<file path="src/rtl/gpio_pkg.sv">
// Shared types and constants for the GPIO interrupt controller.
package gpio_pkg;

  localparam int GPIO_IRQ_HOLDOFF_W = 16;

  typedef enum logic [1:0] {
    GPIO_IRQ_IDLE    = 2'd0,
    GPIO_IRQ_ASSERT  = 2'd1,
    GPIO_IRQ_HOLDOFF = 2'd2
  } gpio_irq_state_t;

endpackage

</file>
<file path="src/rtl/gpio_irq_controller_if.sv">
// Register/event bundle between the GPIO edge detector, CSR block and the irq controller.
interface gpio_irq_controller_if #(
  parameter int WIDTH     = 32,
  parameter int HOLDOFF_W = 16
);
  logic [WIDTH-1:0]     rise_detected;
  logic [WIDTH-1:0]     fall_detected;
  logic                 ier_wr;
  logic [WIDTH-1:0]     ier_wdata;
  logic                 isr_clr;
  logic [WIDTH-1:0]     isr_clr_mask;
  logic [HOLDOFF_W-1:0] holdoff;
  logic [WIDTH-1:0]     ier;
  logic [WIDTH-1:0]     isr;
  logic [WIDTH-1:0]     ovr;
  logic                 irq;

  modport master (
    output rise_detected, fall_detected, ier_wr, ier_wdata, isr_clr, isr_clr_mask, holdoff,
    input  ier, isr, ovr, irq
  );

  modport slave (
    input  rise_detected, fall_detected, ier_wr, ier_wdata, isr_clr, isr_clr_mask, holdoff,
    output ier, isr, ovr, irq
  );
endinterface

</file>
<file path="src/rtl/gpio_irq_holdoff_timer.sv">
// Down-counter for the irq hold-off gap; loaded with (holdoff-1) and stepped by the FSM.
module gpio_irq_holdoff_timer #(
  parameter int HOLDOFF_W = 16
) (
  input  logic                 clk,
  input  logic                 rst_n,
  input  logic                 load,
  input  logic [HOLDOFF_W-1:0] load_val,
  input  logic                 dec,
  output logic                 zero
);
  localparam logic [HOLDOFF_W-1:0] ONE = {{(HOLDOFF_W-1){1'b0}}, 1'b1};

  logic [HOLDOFF_W-1:0] cnt;

  always_ff @(posedge clk) begin
    if (!rst_n) begin
      cnt <= '0;
    end else if (load) begin
      cnt <= load_val - ONE;
    end else if (dec) begin
      cnt <= cnt - ONE;
    end
  end

  assign zero = (cnt == '0);
endmodule

</file>
<file path="src/rtl/gpio_irq_controller.sv">
// Sticky pending/overrun latching with W1C and enable mask, driving one level irq
// with a programmable low gap after each deassertion.
module gpio_irq_controller
  import gpio_pkg::*;
#(
  parameter int WIDTH     = 32,
  parameter int HOLDOFF_W = GPIO_IRQ_HOLDOFF_W
) (
  input  logic                  clk,
  input  logic                  rst_n,
  gpio_irq_controller_if.slave  bus
);
  localparam logic [1:0] ST_IDLE    = GPIO_IRQ_IDLE;
  localparam logic [1:0] ST_ASSERT  = GPIO_IRQ_ASSERT;
  localparam logic [1:0] ST_HOLDOFF = GPIO_IRQ_HOLDOFF;

  logic [WIDTH-1:0] ier_q, isr_q, ovr_q;
  logic [WIDTH-1:0] evt, clr;
  logic             active;
  logic [1:0]       state_q, state_d;
  logic             irq_q;
  logic             tmr_load, tmr_dec, tmr_zero;

  assign evt    = bus.rise_detected | bus.fall_detected;
  assign clr    = {WIDTH{bus.isr_clr}} & bus.isr_clr_mask;
  assign active = |(isr_q & ier_q);

  // A new event always wins over a simultaneous clear; overrun uses the pre-update isr.
  always_ff @(posedge clk) begin
    if (!rst_n) begin
      ier_q <= '0;
      isr_q <= '0;
      ovr_q <= '0;
    end else begin
      if (bus.ier_wr) begin
        ier_q <= bus.ier_wdata;
      end
      isr_q <= evt | (isr_q & ~clr);
      ovr_q <= (evt & isr_q) | (ovr_q & ~clr);
    end
  end

  always_comb begin
    state_d  = state_q;
    tmr_load = 1'b0;
    tmr_dec  = 1'b0;
    case (state_q)
      ST_IDLE: begin
        if (active) begin
          state_d = ST_ASSERT;
        end
      end
      ST_ASSERT: begin
        if (!active) begin
          if (bus.holdoff == '0) begin
            state_d = ST_IDLE;
          end else begin
            state_d  = ST_HOLDOFF;
            tmr_load = 1'b1;
          end
        end
      end
      ST_HOLDOFF: begin
        if (tmr_zero) begin
          state_d = ST_IDLE;
        end else begin
          tmr_dec = 1'b1;
        end
      end
      default: state_d = ST_IDLE;
    endcase
  end

  // irq is flopped from the next-state decode so it is glitch-free and tracks state exactly.
  always_ff @(posedge clk) begin
    if (!rst_n) begin
      state_q <= ST_IDLE;
      irq_q   <= 1'b0;
    end else begin
      state_q <= state_d;
      irq_q   <= (state_d == ST_ASSERT);
    end
  end

  gpio_irq_holdoff_timer #(
    .HOLDOFF_W (HOLDOFF_W)
  ) u_timer (
    .clk      (clk),
    .rst_n    (rst_n),
    .load     (tmr_load),
    .load_val (bus.holdoff),
    .dec      (tmr_dec),
    .zero     (tmr_zero)
  );

  assign bus.ier = ier_q;
  assign bus.isr = isr_q;
  assign bus.ovr = ovr_q;
  assign bus.irq = irq_q;
endmodule

</file>
<file path="src/flat_wrapper.sv">
// flat-port wrapper written by rule: the top's interface ports become plain ports
module gpio_irq_controller_flat import gpio_pkg::*;
#(
  parameter int WIDTH     = 32,
  parameter int HOLDOFF_W = GPIO_IRQ_HOLDOFF_W
)
  (clk, rst_n, bus_rise_detected, bus_fall_detected, bus_ier_wr, bus_ier_wdata, bus_isr_clr, bus_isr_clr_mask, bus_holdoff, bus_ier, bus_isr, bus_ovr, bus_irq);
  gpio_irq_controller_if #(.WIDTH(WIDTH), .HOLDOFF_W(HOLDOFF_W)) bus_i ();
  input  logic clk;
  input  logic rst_n;
  input wire logic [$bits(bus_i.rise_detected)-1:0] bus_rise_detected;
  input wire logic [$bits(bus_i.fall_detected)-1:0] bus_fall_detected;
  input wire logic [$bits(bus_i.ier_wr)-1:0] bus_ier_wr;
  input wire logic [$bits(bus_i.ier_wdata)-1:0] bus_ier_wdata;
  input wire logic [$bits(bus_i.isr_clr)-1:0] bus_isr_clr;
  input wire logic [$bits(bus_i.isr_clr_mask)-1:0] bus_isr_clr_mask;
  input wire logic [$bits(bus_i.holdoff)-1:0] bus_holdoff;
  output wire logic [$bits(bus_i.ier)-1:0] bus_ier;
  output wire logic [$bits(bus_i.isr)-1:0] bus_isr;
  output wire logic [$bits(bus_i.ovr)-1:0] bus_ovr;
  output wire logic [$bits(bus_i.irq)-1:0] bus_irq;
  assign bus_i.rise_detected = bus_rise_detected;
  assign bus_i.fall_detected = bus_fall_detected;
  assign bus_i.ier_wr = bus_ier_wr;
  assign bus_i.ier_wdata = bus_ier_wdata;
  assign bus_i.isr_clr = bus_isr_clr;
  assign bus_i.isr_clr_mask = bus_isr_clr_mask;
  assign bus_i.holdoff = bus_holdoff;
  assign bus_ier = bus_i.ier;
  assign bus_isr = bus_i.isr;
  assign bus_ovr = bus_i.ovr;
  assign bus_irq = bus_i.irq;
  gpio_irq_controller #(.WIDTH(WIDTH), .HOLDOFF_W(HOLDOFF_W)) u_core (.clk(clk), .rst_n(rst_n), .bus(bus_i));
endmodule
</file>
<file path="config.mk">
export PLATFORM = ihp-sg13g2
export DESIGN_NAME = gpio_irq_controller_flat
export DESIGN_NICKNAME = d
export VERILOG_FILES = /design/src/rtl/gpio_pkg.sv /design/src/rtl/gpio_irq_controller_if.sv /design/src/rtl/gpio_irq_holdoff_timer.sv /design/src/rtl/gpio_irq_controller.sv /design/src/flat_wrapper.sv
export SDC_FILE = /design/constraint.sdc
export NUM_CORES = 1
export LEC_CHECK = 0
export BUFFER_PORTS_ARGS = -buffer_cell sg13g2_buf_2
export CAP_MARGIN = 0
export CORE_MARGIN = 30
export CORE_UTILIZATION = 45
export DETAILED_ROUTE_END_ITERATION = 6
export PLACE_DENSITY = 0.76
export SYNTH_ARGS = -nofsm -noshare
export SYNTH_HDL_FRONTEND = slang
export SYNTH_SLANG_ARGS = --single-unit
</file>
<file path="constraint.sdc">
create_clock -name clk -period 1.5 [get_ports clk]
set_input_delay 0.45 -clock clk [delete_from_list [all_inputs] [get_ports clk]]
set_output_delay 0.45 -clock clk [all_outputs]
set_load 0.05 [all_outputs]
</file>
# Word level (Yosys, flattened, before mapping)
# Index checks and enable logic that the tools add are counted.
[totals]
reg_bits = 115
in_bits = 148
elab_cells = 37
[classes]
addsub = 2
eq_ne = 3
n_mux = 12
n_bitwise = 9
n_reduce_logical = 5
[ops]
columns = ["operator", "n"]
rows = [
  ["32-bit AND", 5],
  ["32-bit bitwise OR", 3],
  ["16-bit zero test", 2],
  ["16-bit two-way mux", 2],
  ["32-bit inverter", 1],
  ["32-bit OR reduction", 1],
  ["16-bit by 1-bit subtractor with 16-bit output, second input constant", 2],
  ["2-bit two-way mux", 4],
  ["2-bit one-hot mux with 3 select lines", 1],
  ["1-bit two-way mux", 5],
  ["2-bit by 1-bit equality test with 1-bit output, second input constant", 2],
  ["2-bit equality test, second input constant", 1],
  ["2-bit zero test", 1],
  ["2-bit nonzero test", 1],
]

# Logic depth before layout (Yosys ltp)
# Gate-level depths: netlist of run 1.
[depth]
word_depth = 5
depth_mapped = 8
depth_no_buf = 6

# Hierarchy
# From an unflattened synthesis of run 1, not the netlist that was laid out.
[unflattened]
cells_unflattened = 615
hier_area_um2 = 10247.6
[by_module_without_submodules]
columns = ["module", "instances", "cells_per_inst", "area_per_inst_um2", "seq_area_each_um2"]
rows = [
  ["gpio_irq_controller", 1, 443, 7780.1, 4800.9],
  ["gpio_irq_holdoff_timer", 1, 172, 2467.5, 783.8],
]

# Worst setup path after synthesis of run 1
# OpenSTA, ideal clock, no wires.
[synth_timing]
kind = "input port to flip-flop"
start = "in bus_holdoff[2]"
end = "reg u_core.u_timer.cnt[15]"
setup_time_ns = 0.124
t_arrival_ns = 1.317
path_slack_ns = 0.059
stages = 8
cell_sequence = "nor3_2 and4_2 nand3_1 nand3_1 buf_8 buf_16 nand3_1 a21oi_2"
[synth_between]
elab_chain_len = 5
elab_cells_between_ends = 7
classes_between = "1 x add/sub; 4 x mux; 2 x reduce/logical"
[synth_rtl]
columns = ["element", "line", "source"]
rows = [
  ["start, declared", "flat_wrapper.sv:17", "input wire logic [$bits(bus_i.holdoff)-1:0] bus_holdoff;"],
  ["branches (longest 5 deep; another with 16-bit by 1-bit subtractor with 16-bit output)", "n/a", ""],
  ["end signal, assigned", "gpio_irq_holdoff_timer.sv:20", "cnt <= load_val - ONE;"],
  ["end signal, assigned", "gpio_irq_holdoff_timer.sv:22", "cnt <= cnt - ONE;"],
  ["end, declared", "gpio_irq_holdoff_timer.sv:14", "logic [HOLDOFF_W-1:0] cnt;"],
]
# Several ways; the timed one is not identified.
# A chain may end at the register's enable or synchronous reset.

# Worst setup path in the final report of run 1
[layout_timing]
start = "reg u_core.u_timer.cnt[5]"
end = "reg u_core.u_timer.cnt[10]"
[layout_between]
elab_chain_len = 4
elab_cells_between_ends = 7
classes_between = "1 x add/sub; 4 x mux; 2 x reduce/logical"
[layout_rtl]
columns = ["element"]
rows = [
  ["branches (longest 4 deep; another with 16-bit by 1-bit subtractor with 16-bit output)"],
]
# Several ways; the timed one is not identified. The select of a mux whose other input is x is not followed.

==> parameters.txt, run 1 <==
Parameter                              Value

Worst hold path
  Worst Hold Class    in -> reg

Global route
  Antenna violations before repair    0
  Number of global-route vias before repair    ~5700
  Global-route usage over all layers    around 8.6%
  Global-route wire length before repair    41.93 mm
  Final global-route overflow total    0
  Maximum number of pins on one net before global-route repair    17

Flow run
  Max-capacitance violation count    0

Logic synthesis
  Count of distinct cell types in the synthesized netlist    31
  Share of synthesized area occupied by flip-flops and latches    55.63%
  Number of storage elements in the synthesis netlist    114
  Top_reg_cell synth    dfrbpq_1
  Cell area after synthesis    between 0.01 and 0.015 mm2
  Count of mapped cells out of synthesis    around 600
  Count of warnings emitted by yosys    1
  Synth Area per Inst    16.76 um2

Clocking
  Bufs on Longest Clock Path    3
  Clock tree from TritonCTS    done
  Clock slew at reported path FFs    20 ps
  Number of hold buffers added after CTS    0
  Number of sinks handled by clock tree synthesis    114
  Insertion delay to the later sink of the worst-skew pair    roughly 360 ps
  # resized after CTS    0
  Number of buffers added by the clock tree synthesis step    approximately 50
  Total number of H-tree levels    5
  Buffer cell driving the clock tree root    buf_8

Worst setup path
  Data required time at the worst endpoint    approximately 1700 ps
  Worst Path Arrival    roughly 1700 ps
  Maximum fanout count along the critical path    4
  Setup crit start kind    flip-flop
  Setup CP Type    reg -> reg
  Type of element capturing the critical path    flip-flop

Timing
  Worst-margin pin slew    a little under 300 ps
  Final worst-path cycle share    approximately 95%
  Final Max Tran Viols    0
  Setup TNS    0 ps
  Normalized max-slew margin    roughly nine tenths
  Max Clock Freq    0.7049 GHz
  Setup Viol. Count Final    0
  Worst setup margin    81.37 ps
  Final Hold Slack    around 260 ps
  Pins over their fanout limit    1
  Worst Clk Skew    5.395 ps
  Clock period minus final worst setup slack    ~1400 ps
  Final Hold Fails    0
  RSZ-0062 raised after global routing    false

Detailed routing
  Drt via density    5.174
  Total wire length after detailed routing    slightly below 30 mm
  Via count of the routed design    5490
  Routed wire length per instance    approximately 27 um
  First DRT Iteration DRCs    310
  ANT nets after route    0
  First-pass iteration count of the detailed router    4
  DRC violations left    0

Layout
  Total Nets Final    1197
  N_diodes    0
  Share of layout cells above drive strength 1    a little under a third
  Commonest cells after routing, fill and taps aside    buf_2, dfrbpq_1, tiehi
  Fraction of the core area covered by cells at the end of the flow    roughly two thirds
  Layout fillers    1100
  Sequential Area    about 0.0056 mm2
  Most common cell after layout, fill and taps aside    buf_2
  Area occupied by multi-input gates    ~0.0041 mm2
  Area Growth Syn to Fin    48.93%

Floorplan
  Initial standard-cell utilization of the core    ~46%
  Die Outline Area    0.04384 mm2
  Number of well taps    0
  Count of boundary I/O pins    245
  # rows    39
  Die Y    roughly 210 um
  Total core area    0.02194 mm2
  Horiz. Die Dim    209.4 um

Placement
  Post-place setup slack    -56.30 ps
  Placer congestion estimate    0.6114
  Placed wire-length estimate after detailed placement    24.18 mm
  Number of input and output port buffers inserted    about 240

Power
  Maximum VDD drop    34.38 mV
  Tot Pwr    9.998 mW
  Leakage power    541.2 nW
  Power density over the cells    668.6 mW/mm2

Status
  Status    finished with violations
  Violated checks    max-fanout violations
logic make-up after synthesis:
group / synth area share (%)
muxes: 0.1807
AOI/OAI and AO/OA: 14.06
and+or+nand+nor: 24.62
DFF: 55.63
other: 0.07229
buffers and inverters: 3.271
xor gates and xnor gates: 2.169
synth_stat cells (3+ instances only):
master / count / area [um2]
and2_1: 6 / 54.43
nand4_1: 10 / 108.9
or3_1: 4 / 50.80
nor3_2: 6 / 97.98
buf_2: 3 / 27.22
nor4_1: 3 / 32.66
xor2_1: 5 / 72.58
buf_1: 26 / 188.7
a22oi_1: 48 / 520.7
nor2b_1: 9 / 81.65
nand2b_1: 39 / 353.8
dfrbpq_1: 114 / 5585
nand3_1: 11 / 99.79
nor2_1: 73 / 529.8
or2_1: 36 / 326.6
nor4_2: 4 / 87.09
nor3_1: 10 / 90.72
xnor2_1: 10 / 145.2
a21oi_1: 71 / 644.1
inv_1: 8 / 43.55
o21ai_1: 24 / 217.7
nand2_1: 69 / 500.8
registers in the layout, summed over array words and instances (netlist names):
signal	flops
u_core.u_timer.cnt	16
u_core.state_q	2
u_core.bus.isr	32
u_core.bus.ovr	32
u_core.bus.ier	32
per-layer routing:
layer / part of all wire [%] / wire length (um) / up-vias / GRT usage [%]
Metal4: 2.8 / 821 / 0 / 0.1182
Metal5: 0 / 0 / - / 0
Metal2: 53 / 15290 / 2436 / 21.31
Metal3: 45 / 12960 / 96 / 13.85
Metal1: - / - / 2958 / -
report_power, final:
group	internal, mW	total, mW	switching, mW
sequential	4.35	4.46	0.109
combinational	0.412	1.11	0.699
clock	3.18	4.43	1.25
total	7.94	10.0	2.06
path summary, 6_finish.rpt:
kind / slack [ps] / cells past startpoint / endpoint / from
worst max-delay path: 80 / 7 / u_core.u_timer.cnt[10] / u_core.u_timer.cnt[5]
worst min-delay path: 260 / 3 / u_core.bus.ier[31] / bus_ier_wdata[31]
worst max register to register: 80 / 7 / u_core.u_timer.cnt[10] / u_core.u_timer.cnt[5]
worst min register to register: 290 / 1 / u_core.state_q[0] / u_core.state_q[1]
repair_timing:
action	in CTS	in global routing
pin swaps	1	3
endpoints found under the setup margin	3	12
gates cloned	0	0
setup buffers	2	2
worst max-delay path, stage by stage (launching register included):
cell      delay (ps)
dfrbpq_1         190
buf_1            120
or2_1            140
nor4_2           170
nand3_1          270
o21ai_1          180
nor2b_1          160
a21oi_1           70
final cells by class:
cell class / instances / area share (%)
inverter: 8 / 0.2912
clock inverter: 14 / 0.5096
tie: 114 / 5.533
clock buffer: 49 / 10.06
multi-input combinational: 445 / 27.55
sequential: 114 / 37.35
timing repair buffer: 317 / 18.71
through the flow:
step           cells  area (um2)
2_1_floorplan    712       10860
3_3_place_gp     994       13320
3_5_place_dp     994       13320
4_1_cts         1059       14930
5_1_grt         1061       14950
6_report        1061       14950
Power figures use the tool's default switching activity.
==> inputs of run 2 (changes only) <==
==> constraint.sdc (replaced) <==
create_clock -name clk -period 1.5 [get_ports clk]
set_input_delay 0.3 -clock clk [delete_from_list [all_inputs] [get_ports clk]]
set_output_delay 0.3 -clock clk [all_outputs]
set_load 0.05 [all_outputs]
==> run 2 against run 1 <==
Compared with the run above: the flow still finishes with violations (max-fanout violations); register-to-register slack better by 50 ps; highest routed layer unchanged; sequential power about the same; critical endpoint is now u_core.u_timer.cnt[2]; die area is the same; cell area down 0.97%.
==> parameters.txt, run 2 (same netlist as run 1, synthesis figures left out) <==
Parameter                              Value

Worst setup path
  Reg2reg setup slack    130 ps (was 80 ps)
  Buffers & Inverters on Critical Path    0 (was 1)
  Setup crit start kind    flip-flop (unchanged)
  Worst Path Arrival    1620 ps (was 1650 ps)
  Data required time at the worst endpoint    1750 ps (was 1740 ps)
  Cell with the largest stage delay on the worst path    o21ai_1 (was nand3_1)
  Crit Reg-Reg Endpoint    u_core.u_timer.cnt[2] (was u_core.u_timer.cnt[10])
  Reg-to-reg startpoint    u_core.u_timer.cnt[0] (was u_core.u_timer.cnt[5])
  Capture point of the critical path    u_core.u_timer.cnt[2] (was u_core.u_timer.cnt[10])
  Crit path max-delay family    simple AND/OR/NAND/NOR gates (unchanged)
  Critical-path cell list    or3_1 -> or2_1 -> o21ai_1 -> o21ai_1 -> mux2_1 -> and2_1 (was buf_1 -> or2_1 -> nor4_2 -> nand3_1 -> o21ai_1 -> nor2b_1 -> a21oi_1)
  Crit path largest cell delay    290 ps (was 270 ps)
  Top cell by count, worst path    o21ai_1
  Total number of cells along the worst setup path    6 (was 7)
  Type of element capturing the critical path    flip-flop (unchanged)
  Setup CP Type    reg -> reg (unchanged)
  Maximum fanout count along the critical path    5 (was 4)
  Number of cells traversed by the worst register-to-register path    6 (was 7)
  Worst setup path startpoint    u_core.u_timer.cnt[0] (was u_core.u_timer.cnt[5])

Layout
  Share of layout cells above drive strength 1    30.01% (was 30.07%)
  Count of non-filler cells in the finished layout    1043 (was 1061)
  N_diodes    0 (unchanged)
  Fraction of the core area covered by cells at the end of the flow    67.51% (was 68.17%)
  Total Nets Final    1179 (was 1197)
  Area Growth Syn to Fin    47.49% (was 48.93%)
  Total non-filler cell area in the finished layout    0.01481 mm2 (was 0.01495 mm2)
  Most common cell after layout, fill and taps aside    buf_2 (unchanged)
  Commonest cells after routing, fill and taps aside    buf_2, dfrbpq_1, tiehi (unchanged)

Global route
  Global-route wire length before repair    41.72 mm (was 41.93 mm)
  Maximum number of pins on one net before global-route repair    17 (unchanged)
  Number of global-route vias before repair    5642 (was 5692)
  Final global-route overflow total    0 (unchanged)
  Antenna violations before repair    0 (unchanged)
  Metal4 Track Usage GR    0.5912% (was 0.1182%)
  Most used routing layer    Metal2 (unchanged)
  GR Layer Usage Metal3    13.80% (was 13.85%)
  Global-route usage over all layers    8.595% (was 8.619%)
  Routing usage on Metal2    20.80% (was 21.31%)

Timing
  Normalized max-slew margin    87.48% (was 88.19%)
  Final worst-path cycle share    91.19% (was 94.58%)
  RSZ-0062 raised after global routing    false (unchanged)
  Clock period minus final worst setup slack    1368 ps (was 1419 ps)
  Final Max Tran Viols    0 (unchanged)
  Setup Viol. Count Final    0 (unchanged)
  Pins over their fanout limit    1 (unchanged)
  Final Hold Slack    111.3 ps (was 264.6 ps)
  Final Hold Fails    0 (unchanged)
  Worst Clk Skew    4.071 ps (was 5.395 ps)
  Setup TNS    0 ps (unchanged)
  Max Clock Freq    0.7311 GHz (was 0.7049 GHz)
  Worst-margin pin slew    314.1 ps (was 296.2 ps)

Detailed routing
  Total wire length after detailed routing    28.85 mm (was 29.07 mm)
  DRC violations left    0 (unchanged)
  Drt via density    5.174 (about the same)
  Routed wire length per instance    27.66 um (was 27.40 um)
  First DRT Iteration DRCs    210 (was 310)
  ANT nets after route    0 (unchanged)
  Via count of the routed design    5396 (was 5490)
  First-pass iteration count of the detailed router    4 (unchanged)

Placement
  Number of input and output port buffers inserted    244 (unchanged)
  Number of placed cells counting well taps    978 (was 994)
  Placer congestion estimate    0.6091 (was 0.6114)
  Placed wire-length estimate after detailed placement    24.19 mm (was 24.18 mm)
  Area after DPL    0.01319 mm2 (was 0.01332 mm2)

Status
  Status    finished with violations (unchanged)
  Violated checks    max-fanout violations (unchanged)

Clocking
  Number of sinks handled by clock tree synthesis    114 (unchanged)
  Number of buffers added by the clock tree synthesis step    49 (unchanged)
  Clock tree from TritonCTS    done (unchanged)
  Buffer cell driving the clock tree root    buf_8 (unchanged)
  Number of hold buffers added after CTS    0 (unchanged)
  Total number of H-tree levels    5 (unchanged)
  Clock slew at reported path FFs    20 ps (about the same)
  Bufs on Longest Clock Path    3 (unchanged)
  Insertion delay to the later sink of the worst-skew pair    360 ps (about the same)

Floorplan
  # rows    39 (unchanged)
  Die Y    209.4 um (unchanged)
  Initial standard-cell utilization of the core    45.77% (unchanged)
  Die Outline Area    0.04384 mm2 (unchanged)
  Total core area    0.02194 mm2 (unchanged)
  Horiz. Die Dim    209.4 um (unchanged)
  Number of well taps    0 (unchanged)
  Count of boundary I/O pins    245 (unchanged)

Worst hold path
  Worst Hold Class    in -> reg (unchanged)

Power
  Power density over the cells    672.4 mW/mm2 (was 668.6 mW/mm2)
  Leakage power    539.7 nW (was 541.2 nW)
  Maximum VDD drop    15.84 mV (was 34.38 mV)

Flow run
  Max-capacitance violation count    0 (unchanged)
-- run 2: cell type report --
| class | count | area [um2] |
|---|---|---|
| clock buffer | 49 | 1504 |
| clock inverter | 14 | 76.20 |
| fill | 1145 | 7127 |
| inverter | 8 | 43.55 |
| multi-input combinational | 445 | 4128 |
| sequential | 114 | 5585 |
| tie | 114 | 827.4 |
| timing repair buffer | 299 | 2645 |
-- run 2: worst min-delay path by stage --
stage	startpoint	to	slack [ps]	cells past startpoint
2_1_floorplan	u_core.state_q[1]	u_core.state_q[0]	260	1
3_3_place_gp	u_core.state_q[1]	u_core.state_q[0]	280	1
3_5_place_dp	u_core.state_q[1]	u_core.state_q[0]	290	1
4_1_cts	bus_ier_wdata[15]	u_core.bus.ier[15]	90	3
5_1_grt	bus_ier_wdata[14]	u_core.bus.ier[14]	90	3
6_report	bus_ier_wdata[15]	u_core.bus.ier[15]	110	3
-- run 2: routing by layer --
layer	share of wire [%]	routed length, um
Metal2	52	14940
Metal3	44	12780
Metal4	3.9	1132
Metal5	0	0
-- run 2: worst min-delay path: cells and delay by family --
family	cells	cell delay, ps
AO/OA/AOI/OAI	1	50
AND/OR/NAND/NOR	1	30
buffers and inverters	1	60
-- run 2: per-stage QoR --
stage,power (mW),setup WS (ps)
floorplan,5.150,200.7
global placement,5.547,45.06
detailed placement,5.563,19.57
CTS,9.987,34.53
global route,10.28,4.957
finish,9.958,132.1
-- run 2: where the power goes --
part           switching, mW  internal [mW]
Combinational          0.693          0.402
Sequential             0.111           4.35
Clock                   1.22           3.18
Total                   2.02           7.93
-- run 2: timing repair --
item | in CTS | in global routing
resized for setup | 0 | 1
setup buffers | 0 | 2
setup endpoints to repair | 0 | 17
